**src/rtl/bcd_countdown_mod6_pkg.sv**
```systemverilog
// Shared timer package: BCD digit type and the wrap limits used by the
// mod-6 and mod-10 digit counters of the timer chain.
package bcd_countdown_mod6_pkg;

    typedef logic [3:0] bcd_digit_t;

    localparam bcd_digit_t MOD6_MAX  = 4'd5;
    localparam bcd_digit_t MOD10_MAX = 4'd9;

    // Out-of-range load values clamp to the digit's top value.
    function automatic bcd_digit_t bcd_saturate(input bcd_digit_t value,
                                                input bcd_digit_t max_val);
        return (value > max_val) ? max_val : value;
    endfunction

endpackage

```
**src/rtl/bcd_countdown_mod6_if.sv**
```systemverilog
// Control and status bundle of one timer digit; the master drives load/enable,
// the slave (the counter) returns the count and its flags.
interface bcd_countdown_mod6_if;
    import bcd_countdown_mod6_pkg::*;

    logic       loadn;
    logic       en;
    bcd_digit_t data;
    bcd_digit_t out;
    logic       tc;
    logic       zero;

    modport master (
        output loadn,
        output en,
        output data,
        input  out,
        input  tc,
        input  zero
    );

    modport slave (
        input  loadn,
        input  en,
        input  data,
        output out,
        output tc,
        output zero
    );

endinterface

```
**src/rtl/bcd_countdown_mod6.sv**
```systemverilog
// Tens-of-seconds digit of the microwave timer: BCD down counter 5..0 with
// synchronous clear/load; tc borrows into the minutes digit.
module bcd_countdown_mod6
    import bcd_countdown_mod6_pkg::*;
(
    input  logic                      clk,
    input  logic                      clr,
    bcd_countdown_mod6_if.slave       bus
);

    localparam bcd_digit_t MAX_VAL = MOD6_MAX;

    bcd_digit_t count_q;
    bcd_digit_t count_d;

    // Priority: clear, then load, then decrement with wrap, else hold.
    always_comb begin
        count_d = count_q;
        if (!bus.loadn) begin
            count_d = bcd_saturate(bus.data, MAX_VAL);
        end else if (bus.en) begin
            count_d = (count_q == 4'd0) ? MAX_VAL : count_q - 4'd1;
        end
    end

    always_ff @(posedge clk) begin
        if (clr) begin
            count_q <= 4'd0;
        end else begin
            count_q <= count_d;
        end
    end

    assign bus.out  = count_q;
    assign bus.zero = (count_q == 4'd0);
    assign bus.tc   = bus.en && (count_q == 4'd0);

endmodule

```
**src/flat_wrapper.sv**
```systemverilog
// flat-port wrapper written by rule: the top's interface ports become plain ports
module bcd_countdown_mod6_flat import bcd_countdown_mod6_pkg::*;
  (clk, clr, bus_loadn, bus_en, bus_data, bus_out, bus_tc, bus_zero);
  bcd_countdown_mod6_if bus_i ();
  input  logic clk;
  input  logic clr;
  input wire logic [$bits(bus_i.loadn)-1:0] bus_loadn;
  input wire logic [$bits(bus_i.en)-1:0] bus_en;
  input wire logic [$bits(bus_i.data)-1:0] bus_data;
  output wire logic [$bits(bus_i.out)-1:0] bus_out;
  output wire logic [$bits(bus_i.tc)-1:0] bus_tc;
  output wire logic [$bits(bus_i.zero)-1:0] bus_zero;
  assign bus_i.loadn = bus_loadn;
  assign bus_i.en = bus_en;
  assign bus_i.data = bus_data;
  assign bus_out = bus_i.out;
  assign bus_tc = bus_i.tc;
  assign bus_zero = bus_i.zero;
  bcd_countdown_mod6 u_core (.clk(clk), .clr(clr), .bus(bus_i));
endmodule
```
**config.mk**
```make
export PLATFORM = ihp-sg13g2
export DESIGN_NAME = bcd_countdown_mod6_flat
export DESIGN_NICKNAME = d
export VERILOG_FILES = /design/src/rtl/bcd_countdown_mod6_pkg.sv /design/src/rtl/bcd_countdown_mod6_if.sv /design/src/rtl/bcd_countdown_mod6.sv /design/src/flat_wrapper.sv
export SDC_FILE = /design/constraint.sdc
export NUM_CORES = 1
export LEC_CHECK = 0
export BUFFER_PORTS_ARGS = -buffer_cell sg13g2_buf_4
export CAP_MARGIN = 0
export CORE_AREA = 20 20 83 86
export CTS_CLUSTER_SIZE = 7
export DETAILED_ROUTE_END_ITERATION = 8
export DIE_AREA = 0 0 103 106
export PLACE_DENSITY = 0.3
export SYNTH_ARGS = -nofsm -noshare
export SYNTH_HDL_FRONTEND = slang
export SYNTH_SLANG_ARGS = --single-unit
export TNS_END_PERCENT = 20
```
**constraint.sdc**
```tcl
create_clock -name clk -period 1.78 [get_ports clk]
set_input_delay 0.178 -clock clk [delete_from_list [all_inputs] [get_ports clk]]
set_output_delay 0.178 -clock clk [all_outputs]
set_load 0.02 [all_outputs]
```
**ihp-sg13g2_excerpts/config.mk**
```make
# Some lines of ihp-sg13g2/config.mk
# The design's config.mk overrides what is set with ?=.
export DONT_USE_CELLS += \
sg13g2_lgcp_1 \
sg13g2_sighold \
sg13g2_slgcp_1 \
sg13g2_dfrbp_2
export MIN_ROUTING_LAYER    ?= Metal2
export MAX_ROUTING_LAYER    ?= Metal5
```
**ihp-sg13g2_excerpts/tech.lef**
```lef
# Some lines of ihp-sg13g2/lef/sg13g2_tech.lef
LAYER Metal1
  TYPE ROUTING ;
  DIRECTION HORIZONTAL ;
  PITCH 0.42 ;
  WIDTH 0.16 ;
END Metal1
LAYER Metal2
  TYPE ROUTING ;
  DIRECTION VERTICAL ;
  PITCH 0.48 ;
  WIDTH 0.20 ;
END Metal2
LAYER Metal3
  TYPE ROUTING ;
  DIRECTION HORIZONTAL ;
  PITCH 0.42 ;
  WIDTH 0.20 ;
END Metal3
LAYER Metal4
  TYPE ROUTING ;
  DIRECTION VERTICAL ;
  PITCH 0.48 ;
  WIDTH 0.20 ;
END Metal4
LAYER Metal5
  TYPE ROUTING ;
  DIRECTION HORIZONTAL ;
  PITCH 0.42 ;
  WIDTH 0.20 ;
END Metal5
# Some lines of ihp-sg13g2/lef/sg13g2_stdcell.lef
SITE CoreSite
  CLASS CORE ;
  SIZE 0.48 BY 3.78 ;
END CoreSite
```
**ihp-sg13g2_excerpts/setRC.tcl**
```tcl
# Some lines of ihp-sg13g2/setRC.tcl
# Resistance in kohm and capacitance in pF, per um of wire. Final timing uses extracted values instead.
set_layer_rc -layer Metal2 -resistance 2.53519E-03 -capacitance 1.69121E-04
set_layer_rc -layer Metal3 -resistance 1.54329E-03 -capacitance 1.82832E-04
set_layer_rc -layer Metal4 -resistance 6.31424E-04 -capacitance 1.66454E-04
set_layer_rc -layer Metal5 -resistance 6.84051E-04 -capacitance 8.57431E-05
set_wire_rc -signal -resistance 2.07259E-03 -capacitance 1.73072E-04
set_wire_rc -clock -resistance 2.48603E-03 -capacitance 1.44812E-04
```
**ihp-sg13g2_excerpts/cells.lib**
```liberty
/* An excerpt, not the whole library; the values are those that the flow read. Cells: for some kinds
   of gate, the type with the most instances after synthesis (run 1). It also covers part of the
   worst setup path after synthesis (run 1). Some of that path's arcs have their delay table, in
   full. Further tables are examples, with their first few index points only. Other cells,
   attributes and tables are omitted. */
/* ihp-sg13g2/lib/sg13g2_stdcell_typ_1p20V_25C.lib */
library (sg13g2_stdcell_typ_1p20V_25C) {
  delay_model : table_lookup;
  capacitive_load_unit (1,pf);
  leakage_power_unit : "1pW";
  time_unit : "1ns";
  voltage_unit : "1V";
  nom_temperature : 25;
  nom_voltage : 1.2;
  operating_conditions (sg13g2_stdcell_typ_1p20V_25C) {
    process : 1;
    temperature : 25;
    voltage : 1.2;
  }
  lu_table_template (TIMING_DELAY_7x7ds1) {
    variable_1 : input_net_transition;
    variable_2 : total_output_net_capacitance;
  }
  power_lut_template (passive_POWER_7x1ds1) {
    variable_1 : input_transition_time;
  }
  cell (sg13g2_a221oi_1) {
    area : 14.5152;
    cell_leakage_power : 157.856;
    pin (Y) {
      direction : "output";
      function : "!((A1*A2)+(B1*B2)+C1)";
    }
    pin (A1) {
      direction : "input";
      capacitance : 0.00296655;
      rise_capacitance : 0.00294125;
      fall_capacitance : 0.00299185;
    }
    pin (A2) {
      direction : "input";
      capacitance : 0.00300247;
      rise_capacitance : 0.00305076;
      fall_capacitance : 0.00295419;
    }
    pin (B1) {
      direction : "input";
      capacitance : 0.00292453;
      rise_capacitance : 0.00291621;
      fall_capacitance : 0.00293285;
    }
    pin (B2) {
      direction : "input";
      capacitance : 0.00302059;
      rise_capacitance : 0.00308525;
      fall_capacitance : 0.00295594;
    }
    pin (C1) {
      direction : "input";
      capacitance : 0.0028559;
      rise_capacitance : 0.00293337;
      fall_capacitance : 0.00277843;
    }
  }
  cell (sg13g2_dfrbpq_1) {
    area : 48.9888;
    cell_leakage_power : 510.516;
    pin (Q) {
      direction : "output";
      function : "IQ";
      timing () {
        related_pin : "CLK";
        timing_sense : non_unate;
        timing_type : rising_edge;
        cell_fall (TIMING_DELAY_7x7ds1) {
          index_1 ("0.0186, 0.0966, 0.174, 0.3294, 0.6408, 1.263, 2.5074");
          index_2 ("0.001, 0.0234, 0.039, 0.0648, 0.108, 0.18, 0.3");
          values ( \
            "0.154285, 0.209118, 0.243731, 0.300859, 0.396453, 0.555453, 0.820278", \
            "0.191894, 0.246853, 0.281603, 0.338701, 0.434144, 0.593605, 0.857955", \
            "0.217177, 0.272107, 0.306819, 0.363899, 0.459339, 0.618299, 0.883161", \
            "0.253708, 0.308658, 0.343414, 0.400468, 0.495945, 0.654813, 0.919667", \
            "0.304544, 0.359502, 0.394272, 0.451322, 0.546755, 0.705678, 0.97054", \
            "0.373717, 0.428682, 0.463415, 0.520528, 0.615938, 0.774976, 1.03977", \
            "0.460282, 0.51517, 0.549932, 0.607023, 0.702482, 0.861511, 1.12629" \
          );
        }
      }
    }
    pin (CLK) {
      direction : "input";
      capacitance : 0.00276968;
      rise_capacitance : 0.00296935;
      fall_capacitance : 0.00253673;
      internal_power () {
        rise_power (passive_POWER_7x1ds1) {
          index_1 ("0.0186, 0.0966, 0.174");
          values ( \
            "0.0110468, 0.0106605, 0.0106869" \
          );
        }
      }
    }
    pin (D) {
      direction : "input";
      capacitance : 0.00141962;
      rise_capacitance : 0.00140953;
      fall_capacitance : 0.00142972;
    }
    pin (RESET_B) {
      direction : "input";
      capacitance : 0.00508666;
      rise_capacitance : 0.00509659;
      fall_capacitance : 0.00507838;
    }
    ff (IQ,IQN) {
      clear : "RESET_B'";
      clocked_on : "CLK";
      next_state : "D";
    }
  }
  cell (sg13g2_nor2_1) {
    area : 7.2576;
    cell_leakage_power : 82.9235;
    pin (Y) {
      direction : "output";
      function : "!(A+B)";
    }
    pin (A) {
      direction : "input";
      capacitance : 0.00304068;
      rise_capacitance : 0.00301218;
      fall_capacitance : 0.00306918;
    }
    pin (B) {
      direction : "input";
      capacitance : 0.00291906;
      rise_capacitance : 0.00299277;
      fall_capacitance : 0.00284534;
    }
  }
  cell (sg13g2_nor3_1) {
    area : 9.072;
    pin (Y) {
      direction : "output";
      function : "!(A+B+C)";
      timing () {
        related_pin : "B";
        timing_sense : negative_unate;
        timing_type : combinational;
        cell_rise (TIMING_DELAY_7x7ds1) {
          index_1 ("0.0186, 0.0966, 0.174, 0.3294, 0.6408, 1.263, 2.5074");
          index_2 ("0.001, 0.0234, 0.039, 0.0648, 0.108, 0.18, 0.3");
          values ( \
            "0.0713288, 0.270165, 0.406929, 0.632144, 1.00944, 1.63824, 2.68612", \
            "0.0964829, 0.298894, 0.436026, 0.66196, 1.03993, 1.66866, 2.71678", \
            "0.112423, 0.325133, 0.462346, 0.688677, 1.06671, 1.69619, 2.74478", \
            "0.133441, 0.375226, 0.51581, 0.743072, 1.12124, 1.75103, 2.80035", \
            "0.161297, 0.45986, 0.614888, 0.851935, 1.23404, 1.86441, 2.91316", \
            "0.203621, 0.587076, 0.772111, 1.03961, 1.44614, 2.08793, 3.13766", \
            "0.268895, 0.768212, 1.00489, 1.33168, 1.80298, 2.50073, 3.58586" \
          );
        }
      }
    }
    pin (A) {
      direction : "input";
      capacitance : 0.00301098;
      rise_capacitance : 0.00297013;
      fall_capacitance : 0.00305182;
    }
    pin (B) {
      direction : "input";
      capacitance : 0.00302226;
      rise_capacitance : 0.00301265;
      fall_capacitance : 0.00303188;
    }
    pin (C) {
      direction : "input";
      capacitance : 0.00289876;
      rise_capacitance : 0.00297618;
      fall_capacitance : 0.00282134;
    }
  }
  cell (sg13g2_or2_1) {
    area : 9.072;
    cell_leakage_power : 114.895;
    pin (X) {
      direction : "output";
      function : "(A+B)";
      timing () {
        related_pin : "A";
        timing_sense : positive_unate;
        timing_type : combinational;
        cell_fall (TIMING_DELAY_7x7ds1) {
          index_1 ("0.0186, 0.0966, 0.174, 0.3294, 0.6408, 1.263, 2.5074");
          index_2 ("0.001, 0.0234, 0.039, 0.0648, 0.108, 0.18, 0.3");
          values ( \
            "0.0927283, 0.157376, 0.193404, 0.251186, 0.347438, 0.507274, 0.773598", \
            "0.122088, 0.187558, 0.223618, 0.281505, 0.377676, 0.537585, 0.803749", \
            "0.142595, 0.209748, 0.246085, 0.304107, 0.400403, 0.56034, 0.826462", \
            "0.172335, 0.242905, 0.279786, 0.338107, 0.434607, 0.594686, 0.861024", \
            "0.213307, 0.291009, 0.328787, 0.387454, 0.484162, 0.64445, 0.910705", \
            "0.26711, 0.357022, 0.396859, 0.456482, 0.553222, 0.713341, 0.979829", \
            "0.336375, 0.446058, 0.490839, 0.553883, 0.653295, 0.813734, 1.08136" \
          );
        }
      }
    }
    pin (A) {
      direction : "input";
      capacitance : 0.00246875;
      rise_capacitance : 0.0024593;
      fall_capacitance : 0.00247819;
    }
    pin (B) {
      direction : "input";
      capacitance : 0.00229712;
      rise_capacitance : 0.00234896;
      fall_capacitance : 0.00224527;
    }
  }
}
```
# --- Yosys cells after proc, flatten, opt, wreduce, memory -nomap -nowiden ---
# Cells that the tools add are included.
totals:
  reg_bits: 4
  output_inout_bits: 6
  elab_cells: 10
  inputBits: 8
classes:
  muxes: 4
  order_cmp: 1
  eq_ne: 1
  add_sub_neg: 1
  reduce_logical: 2
ops:
  columns: ["cell", "n"]
  rows:
  - ["$mux W4", 4]
  - ["$gt A4 B3 Y1 const B", 1]
  - ["$logic_not A4 Y1", 1]
  - ["$sub A4 B1 Y4 const B", 1]
  - ["$ne A2 B1 Y1 const B", 1]
  - ["$logic_and A1 B1 Y1", 1]

# --- Depth between registers and ports, before layout ---
# Gate-level depths: netlist (run 1).
logic_depth:
  word_depth: 4
  depth_mapped: 3
  mapped_depth_nobuf: 3

# --- Worst setup path before layout (run 1) ---
# No wires, ideal clock.
synth_path:
  kind: "reg-to-output"
  start: "reg u_core.count_q[2], in the netlist u_core.bus.out[2]"
  end: "out bus_tc"
  stages_incl_launch_ff: 3
  path_slack_ns: 0.987
  arrival_ns: 0.615
  path_buffers: 0
  required_ns: 1.602
  path_cell_list: "dfrbpq_1 > or2_1 > nor3_1"
synth_via:
  elab_chain_len: 2
synth_lines:
  columns: ["element", "line_no", "source"]
  rows:
  - ["start: declaration", "bcd_countdown_mod6.sv:13", "bcd_digit_t count_q;"]
  - ["start signal: assignment", "bcd_countdown_mod6.sv:30", "count_q <= count_d;"]
  - ["$logic_not A4 Y1", "bcd_countdown_mod6.sv:36", "assign bus.tc = bus.en && (count_q == 4'd0);"]
  - ["$logic_and A1 B1 Y1", "bcd_countdown_mod6.sv:36", null]
  - ["end: declaration", "flat_wrapper.sv:11", "output wire logic [$bits(bus_i.tc)-1:0] bus_tc;"]
# Every way passes these cells.

# --- Final worst setup path (run 1) ---
layout_path:
  start: "reg u_core.count_q[0], in the netlist u_core.bus.out[0]"
  end: "out bus_tc"
# The elaborated chain is that of the path after synthesis.

# --- Use of the excerpt's cells after synthesis (run 1) ---
synth_cell_usage:
  columns: ["lib_cell", "n", "area_um2"]
  rows:
  - ["dfrbpq_1", 4, 196.0]
  - ["nor2_1", 4, 29.0]
  - ["a221oi_1", 3, 43.5]
  - ["nor3_1", 2, 18.1]
  - ["or2_1", 2, 18.1]
  - ["types not in the excerpt (11)", 15, 141.5]
  - ["all cells", 30, 446.3]

# --- Slew, load and delay along the worst setup path after synthesis (run 1) ---
# No wires, ideal clock.
synth_path_start:
  kind: "reg-to-output"
  launch_clk_at_ns: 0.0000
synth_path_arcs:
  columns: ["lib_cell", "arc", "edges", "in_slew_ns", "fanout", "load_pF", "arc_delay_ns"]
  rows:
  - ["dfrbpq_1", "CLK to Q", "rise to fall", 0.0000, 4, 0.0311, 0.2172]
  - ["or2_1", "A to X", "fall to fall", 0.1016, 3, 0.0091, 0.1473]
  - ["nor3_1", "B to Y", "fall to rise", 0.0467, 1, 0.0200, 0.2501]
synth_capture:
  arrival_ns: 0.6146
  required_ns: 1.6020
  path_slack_ns: 0.9874

==> results of run 1 <==
[report_power, final]
| group | switching, mW | total, mW | internal [mW] |
|---|---|---|---|
| Combinational | 0.0234 | 0.0488 | 0.0254 |
| Clock | 0.0216 | 0.0546 | 0.0328 |
| Sequential | 0.00410 | 0.132 | 0.128 |
[cells in the mapped netlist]
library cell,n
a21o_1,1
a21oi_1,3
a221oi_1,3
and2_1,1
dfrbpq_1,4
inv_1,2
nand2_1,2
nand3b_1,1
nor2_1,4
nor2_2,1
nor2b_2,1
nor3_1,2
o21ai_1,1
or2_1,2
tiehi,1
xnor2_1,1
[metal layers]
| metal | global-route usage | vias up |
|---|---|---|
| Metal1 | - | 145 |
| Metal2 | 0.03770 | 124 |
| Metal3 | 0.02897 | 4 |
| Metal4 | 0 | 0 |
| Metal5 | 0 | - |
[worst register-to-register path, delay by kind of cell (launching register included)]
kind	cells	stage delay, ns
AOI/OAI and AO/OA	2	0.23
and+or+nand+nor	1	0.12
DFF	1	0.21
[how the worst min path moves through the flow]
stage | to | slack [ns] | depth (start not counted) | start
2_1_floorplan | u_core.bus.out[0] | 0.23 | 1 | clr
3_3_place_gp | u_core.bus.out[3] | 0.31 | 2 | u_core.bus.out[3]
3_5_place_dp | u_core.bus.out[3] | 0.30 | 2 | u_core.bus.out[3]
4_1_cts | u_core.bus.out[0] | 0.18 | 2 | clr
5_1_grt | u_core.bus.out[2] | 0.18 | 2 | clr
6_report | u_core.bus.out[0] | 0.18 | 2 | clr
[final cells by class]
class                      count  area (sq um)  share of cell area
inverter                       2         10.89             0.01592
clock buffer                   3         27.22             0.03979
multi-input combinational     23         232.2              0.3395
sequential                     4         196.0              0.2865
timing repair buffer          13         188.7              0.2759
tie                            4         29.03             0.04244
[cells by family (layout without fill, tap and decap cells)]
logic type	Yosys count	after routing	share of synthesized area
buf+inv	2	18	0.02439
compound gates	8	8	0.2073
xor+xnor	1	1	0.03252
flops	4	4	0.4390
simple gates	14	14	0.2805
other cells	1	4	0.01626
[cell usage in the layout (no fill, tap or decap), drive strengths merged]
cell type | Yosys | final
nand3b | 1 | 1
nor2 | 5 | 5
xnor2 | 1 | 1
or2 | 2 | 2
tiehi | 1 | 4
nand2 | 2 | 2
buf | 0 | 16
a221oi | 3 | 3
nor2b | 1 | 1
dfrbpq | 4 | 4
a21oi | 3 | 3
a21o | 1 | 1
o21ai | 1 | 1
nor3 | 2 | 2
and2 | 1 | 1
inv | 2 | 2
[metrics by stage]
| stage | power, mW | setup slack, ns |
|---|---|---|
| 2_1_floorplan | 0.1547 | 0.9874 |
| 3_3_place_gp | 0.1835 | 1.012 |
| 3_5_place_dp | 0.1816 | 1.014 |
| 4_1_cts | 0.2373 | 0.8540 |
| 5_1_grt | 0.2456 | 0.7748 |
| 6_report | 0.2352 | 0.8554 |
==> flow_summary.ini, run 1 <==
[place]
placed_cells = 46
port_buffers = 13
finalWeightedCongestion = 0.5129
hpwlAfterDp_um = 1003
place_area_sq_um = 656.8

[clocking]
cts_resized = 0
htreeDepth = 1
root_buffer = buf_2
postCtsSetupRepairBufs = 0
clk_latency_ns = 0.14
cts.sinks = 4
cts_buffers = 3
cts_tree = done
clk_pin_slew_ns = 0.03
clockBufferDepth = 2
ctsHoldBuffers = 0

[synth]
ys_seq_elements = 4
syn_area_per_cell_sq_um = 14.88
synthCells = 30
yosys.cell_types.count = 16
yosys.area.top_type_share = 0.4390
ys_seq_area_frac = 0.4390
synth_top_cells_by_area = dfrbpq_1 (44%), a221oi_1 (9.8%), nor2_1 (6.5%)
synth_area_sq_um = 446.3
yosysTopAreaCell = dfrbpq_1
yosys_warnings = 1

[routing]
wl_metal3_um = 647
drt-initial-drc-count = 13
drc_errors = 0
detail_route.wl_per_cell_um = 23.29
ant_nets = 0
first_pass_iters = 2
routed_wl_um = 1141
via_per_inst = 5.571
wl_metal4_um = 12
num_vias = 273
wirelength_metal2_um = 481
routed.top_layer = Metal4

[status]
status = completed

[cells_and_area]
utilization = 0.1813
antenna_cells = 0
fillers = 287
final_cell_count_no_fill = 49
flow.area_growth_from_synthesis_pct = 53.25
final_net_count = 59
largest_reg_flops = 4
drive_above_1_share = 0.3673
fin_area_sq_um = 684.0

[die]
core-area_sq_um = 3774
start_util = 0.1183
placementRows = 16
fp.dieH_um = 106
chipWidth_um = 103
die_area_sq_um = 10920
pin_count = 14
taps = 0

[setup_path]
startpoint = u_core.bus.out[0]
worstRegToRegCells = 3
cp.required_ns = 1.60
cp_cell_sequence = or2_1, nor3_1, buf_4
worst-r2r-setup-slack_ns = 1.08
critPathArrivalTime_ns = 0.75
setup.worst_path.end_class = output port
cpLargestDelayFamily = simple AND/OR/NAND/NOR gates
cpPeakStageDelay_ns = 0.21
crit_buf_inv = 1
slowest_stage = dfrbpq_1
reg2reg_to = u_core.bus.out[1]
start_kind = flip-flop
cp-endpoint = bus_tc
reg2reg_from = u_core.bus.out[2]
crit_type = flip-flop to output port
worst-path-stages = 3
worstPathMaxFanout = 5

[global_route]
grt_pass1_vias = 294
grt_pass1_wl_um = 1749
overflow = 0
grt_max_degree = 6
antenna_found_initial = 0
track_usage = 0.01638

[job]
cap_violations = 0

[sta]
finalCriticalPeriod_ns = 0.9246
setup_viol = 0
finalCritPeriodShare = 0.5194
finClkSkew_ns = 0.001592
hold_viol_final = 0
worst_pin_slew_ns = 0.1307
rsz0062_at_grt = no
slew_headroom = 0.9479
drv_fanout = 0
whs_ns = 0.1815
slew_violations = 0
tns_ns = 0
max_freq_ghz = 1.082

[power]
p_leak_nw = 193.8
power_density_nw_per_um2 = 343.9
irDropWorstVdd_uv = 773.3

[worst_hold_path]
min-delay-path-class = input port to flip-flop
No activity file was read; power rests on OpenSTA's default activity.
==> run 2, diff against run 1 <==
==> constraint.sdc (replaced) <==
create_clock -name clk -period 0.8 [get_ports clk]
set_input_delay 0.08 -clock clk [delete_from_list [all_inputs] [get_ports clk]]
set_output_delay 0.08 -clock clk [all_outputs]
set_load 0.02 [all_outputs]
==> run 2 against run 1 <==
Clock power increased by 130%. Critical path depth is 1 higher. Final area is 15% higher. Critical endpoint is now u_core.bus.out[2]. Largest power group unchanged.
==> flow_summary.ini, run 2 (synthesis results as in run 1) <==
[place]
hpwlAfterDp_um = 1021
finalWeightedCongestion = 0.5029
port_buffers = 13

[worst_hold_path]
min_from = clr
hold_depth = 2
min-delay-path-class = input port to flip-flop
min_to = u_core.bus.out[2]

[routing]
routed.top_layer = Metal4
drc_errors = 0
via_per_inst = 5.180
num_vias = 316
first_pass_iters = 4
ant_nets = 0
detail_route.wl_per_cell_um = 22.38
wirelength_metal2_um = 642
wl_metal3_um = 695
drt-initial-drc-count = 10
wl_metal4_um = 26
routed_wl_um = 1365

[setup_path]
crit_type = flip-flop to flip-flop
start_kind = flip-flop
cpPeakStageDelay_ns = 0.19
startpoint = u_core.bus.out[0]
cp.required_ns = 0.81
critPathArrivalTime_ns = 0.76
slowest_stage = dfrbpq_2
setup.worst_path.end_class = flip-flop
worst-r2r-setup-slack_ns = 0.05
reg2reg_to = u_core.bus.out[2]
worstPathMaxFanout = 4
cp_cell_sequence = or2_1, buf_1, o21ai_1, a221oi_1
reg2reg_from = u_core.bus.out[0]
worstRegToRegCells = 4

[cells_and_area]
drive_above_1_share = 0.3770
flow.area_growth_from_synthesis_pct = 76.02
layout.cells.most_common_list = buf_4 (13), buf_1 (12), nor2_1 (4), dfrbpq_2 (4), tiehi (4)
largest_reg_flops = 4
final_net_count = 71
mostFrequentLayoutCell = buf_4
antenna_cells = 0

[sta]
finClkSkew_ns = 0.003443
setup_viol = 0
worst_pin_slew_ns = 0.1221
whs_ns = 0.08759
finalCritPeriodShare = 0.9407
drv_fanout = 0
finalCriticalPeriod_ns = 0.7525
slew_headroom = 0.9513
slew_violations = 0
max_freq_ghz = 1.329
hold_viol_final = 0
tns_ns = 0

[global_route]
overflow = 0
track_usage = 0.01734
grt_pass1_wl_um = 1908
antenna_found_initial = 0
grt_pass1_vias = 314
grt_max_degree = 6

[power]
irDropWorstVdd_uv = 4439
p_leak_nw = 188.8
power_density_nw_per_um2 = 709.2

[clocking]
clk_latency_ns = 0.14
cts_tree = done
clockBufferDepth = 2
cts_buffers = 3
root_buffer = buf_2
htreeDepth = 1
clk_pin_slew_ns = 0.03
ctsHoldBuffers = 0
cts.sinks = 4

[die]
chipWidth_um = 103
placementRows = 16
taps = 0
pin_count = 14
start_util = 0.1183
core-area_sq_um = 3774
die_area_sq_um = 10920
fp.dieH_um = 106

[status]
status = completed

[job]
cap_violations = 0
## run 2: changes by cell type in the layout (fill, tap and decap cells not counted)
| cell | previous run | this run |
|---|---|---|
| nor3_1 | 2 | 1 |
| dfrbpq_2 | 0 | 4 |
| dfrbpq_1 | 4 | 0 |
| buf_1 | 0 | 12 |
| nor3_2 | 0 | 1 |
## run 2: cell type report
cell class / count / area (sq um)
inverter: 2 / 10.89
sequential: 4 / 203.2
clock buffer: 3 / 27.22
tie: 4 / 29.03
multi-input combinational: 23 / 239.5
timing repair buffer: 25 / 275.8
fill: 282 / 2988
## run 2: worst max-delay path, delay by kind of cell, from the launching register on
family / cells / cell delay [ns]
DFF: 1 / 0.19
AOI/OAI and AO/OA: 2 / 0.22
and+or+nand+nor: 1 / 0.13
buffers and inverters: 1 / 0.08
## run 2: how the worst max path moves through the flow
stage	end	slack (ns)
2_1_floorplan	u_core.bus.out[2]	0.11
3_3_place_gp	u_core.bus.out[1]	0.07
3_5_place_dp	u_core.bus.out[1]	0.11
4_1_cts	bus_tc	0.02
5_1_grt	bus_tc	-0.001
6_report	u_core.bus.out[2]	0.05
## run 2: stage by stage
stage                     utilization  cells  area, sq um  total power, mW  worst slack, ns
after floorplan                     -     33        468.1           0.3442           0.1053
after global placement         0.1760     47        664.1           0.4097          0.06623
after detailed placement       0.1760     47        664.1           0.4064           0.1104
after CTS                      0.1861     50        702.2           0.5400          0.01934
after global routing           0.2082     61        785.6           0.5904        -0.001413
final                          0.2082     61        785.6           0.5571          0.04747
## run 2: report_power, final
| part | switching (mW) | internal [mW] | total, mW |
|---|---|---|---|
| sequential | 0.00612 | 0.288 | 0.294 |
| clock | 0.0523 | 0.0731 | 0.126 |
| combinational | 0.0656 | 0.0716 | 0.137 |
| total | 0.124 | 0.433 | 0.557 |
## run 2: metal layers
metal,vias to the layer above,track usage
Metal5,-,0
Metal4,0,0
Metal3,3,0.02995
Metal2,144,0.04092
Metal1,169,-
## run 2: repair_timing
item | CTS | global route
gates cloned | 0 | 0
pin swaps | 0 | 3
setup endpoints to repair | 1 | 2
setup buffers | 0 | 11
resized for setup | 3 | 2
==> run 3, diff against run 2 <==
--- a/config.mk
+++ b/config.mk
@@ -5,6 +5,7 @@
 export SDC_FILE = /design/constraint.sdc
 export NUM_CORES = 1
 export LEC_CHECK = 0
+export ABC_AREA = 1
 export BUFFER_PORTS_ARGS = -buffer_cell sg13g2_buf_4
 export CAP_MARGIN = 0
 export CORE_AREA = 20 20 83 86
==> run 3 against run 2 <==
Final cell count down 3.3%. First-iteration DRC count up 130%. Maximum frequency decreased by 3.4%. Setup slack got worse by 0.027 ns. Largest cell class is now multi-input gates.
==> flow_summary.ini, run 3 <==
[power]
irDropWorstVdd_uv = 6506
p_leak_nw = 190.0
power_density_nw_per_um2 = 752.7

[sta]
finClkSkew_ns = 0.001068
slew_headroom = 0.9554
worst_pin_slew_ns = 0.1118
rsz0062_at_grt = yes
slew_violations = 0
setup_viol = 0
tns_ns = 0
finalCritPeriodShare = 0.9742
whs_ns = 0.1166
finalCriticalPeriod_ns = 0.7794
drv_fanout = 0
max_freq_ghz = 1.283
hold_viol_final = 0

[global_route]
overflow = 0
grt_max_degree = 8
antenna_found_initial = 0
grt_pass1_vias = 333
grt_pass1_wl_um = 2203
track_usage = 0.02033

[place]
hpwlAfterDp_um = 1093
finalWeightedCongestion = 0.4871
port_buffers = 13

[cells_and_area]
largest_reg_flops = 4
mostFrequentLayoutCell = buf_4
antenna_cells = 0
flow.area_growth_from_synthesis_pct = 54.12
drive_above_1_share = 0.4746
layout.cells.most_common_list = buf_4 (12), nand2_2 (5), inv_1 (4), nand2_1 (4), tiehi (4)
final_net_count = 69

[synth]
synth_top_cells_by_area = dfrbpq_1 (39%), nand2_2 (11%), nand2_1 (5.7%)
synth.most_common_cell = nand2_2
synth_xor_area_frac = 0.05735
synth-simple-area-share = 0.3978
ys_seq_area_frac = 0.3871
ys_seq_elements = 4
synth.area.mux_share = 0
synth_common_cells = nand2_2 (5), dfrbpq_1 (4), inv_1 (4), nand2_1 (4), nand3_1 (3)
yosysTopAreaCell = dfrbpq_1
synth_area_sq_um = 506.2
yosys.cell_types.count = 18
yosys_warnings = 1
yosys.area.top_type_share = 0.3871
synth_ff_type = dfrbpq_1
synth_comb_area_leader = simple AND/OR/NAND/NOR gates
synthCells = 37
synth-compound-area-share = 0.07885
syn_area_per_cell_sq_um = 13.68

[die]
taps = 0
fp.dieH_um = 106
core-area_sq_um = 3774
pin_count = 14
chipWidth_um = 103
placementRows = 16
start_util = 0.1341
die_area_sq_um = 10920

[routing]
num_vias = 276
via_per_inst = 4.678
drt-initial-drc-count = 23
detail_route.wl_per_cell_um = 21.20
first_pass_iters = 3
routed_wl_um = 1251
ant_nets = 0
drc_errors = 0

[clocking]
clockBufferDepth = 2
clk_latency_ns = 0.14
cts.sinks = 4
cts_tree = done
htreeDepth = 1
root_buffer = buf_2
clk_pin_slew_ns = 0.03
cts_buffers = 3
ctsHoldBuffers = 0

[setup_path]
setup.worst_path.end_class = output port
slowest_stage = dfrbpq_2
cpPeakStageDelay_ns = 0.19
crit_buf_inv = 1
start_kind = flip-flop
cp.required_ns = 0.72
cp_cell_sequence = nor2_2, nand3_1, nor2_1, buf_4
reg2reg_from = u_core.bus.out[1]
worst-r2r-setup-slack_ns = 0.10
cpLargestDelayFamily = simple AND/OR/NAND/NOR gates
reg2reg_to = u_core.bus.out[2]
worstPathMaxFanout = 3
worstRegToRegCells = 7
critPathArrivalTime_ns = 0.70
crit_type = flip-flop to output port

[job]
cap_violations = 0

[worst_hold_path]
min_to = u_core.bus.out[0]
min_from = bus_data[2]
min-delay-path-class = input port to flip-flop
hold_depth = 3

[status]
status = completed
run 3: cell types whose count changed in the layout (fill, tap and decap cells not counted), sizes merged, moves of 3 or more:
cell	previous run	this run
nand3	0	3
buf	28	19
nand2	2	9
a221oi	3	0
inv	2	5
run 3: layout make-up:
| type | count | area (sq um) |
|---|---|---|
| Clock buffer | 3 | 27.22 |
| Fill cell | 283 | 2994 |
| Inverter | 5 | 32.66 |
| Multi-Input combinational cell | 27 | 270.3 |
| Sequential cell | 4 | 201.4 |
| Tie cell | 4 | 29.03 |
| Timing Repair Buffer | 16 | 219.5 |
run 3: cells by family (layout without fill, tap and decap cells):
kind of cell	after synthesis	after routing
other	1	4
flip-flops	4	4
XOR/XNOR	2	2
buffers and inverters	5	24
AO/OA/AOI/OAI	4	4
AND/OR/NAND/NOR	21	21
run 3: through the flow:
step | util | cells | area (sq um) | power (mW) | worst slack [ns]
floorplan | - | 40 | 528.0 | 0.3737 | 0.09779
global placement | 0.1899 | 53 | 716.7 | 0.4457 | 0.06754
detailed placement | 0.1899 | 53 | 716.7 | 0.4418 | 0.08506
CTS | 0.2043 | 59 | 771.1 | 0.5870 | -0.004691
global route | 0.2067 | 59 | 780.2 | 0.6227 | -0.04635
finish | 0.2067 | 59 | 780.2 | 0.5873 | 0.02064
run 3: routing by layer:
metal	GRT usage	wire, um	vias to the layer above
Metal1	-	-	159
Metal2	0.05011	655	115
Metal3	0.03357	583	2
Metal4	0	12	0
Metal5	0	0	-
run 3: worst max-delay path by stage:
stage / from / to / depth (start not counted)
finish: u_core.bus.out[1] / bus_tc / 4
global route: u_core.bus.out[1] / bus_tc / 4
CTS: u_core.bus.out[0] / bus_tc / 4
detailed placement: u_core.bus.out[0] / bus_tc / 4
global placement: u_core.bus.out[0] / bus_tc / 4
floorplan: u_core.bus.out[1] / bus_tc / 3
run 3: power breakdown:
part / internal, mW / total, mW / switching [mW]
sequential: 0.291 / 0.299 / 0.00774
combinational: 0.0833 / 0.156 / 0.0725
clock: 0.0733 / 0.133 / 0.0591
run 3: worst reg2reg max path: stages (launching register included):
cell and delay, ns:
dfrbpq_2 0.19, nor2_2 0.06, buf_1 0.09, nand2_2 0.05, nand2_2 0.03, nand2_2 0.05
nand2_2 0.03, nor2b_2 0.08
run 3: timing repair:
| item | in CTS | in global routing |
|---|---|---|
| setup buffers | 3 | 0 |
| pin swaps | 3 | 3 |
| setup endpoints to repair | 2 | 2 |
| gates cloned | 0 | 0 |
| hold endpoints to repair | 0 | 0 |
| resized for setup | 3 | 1 |
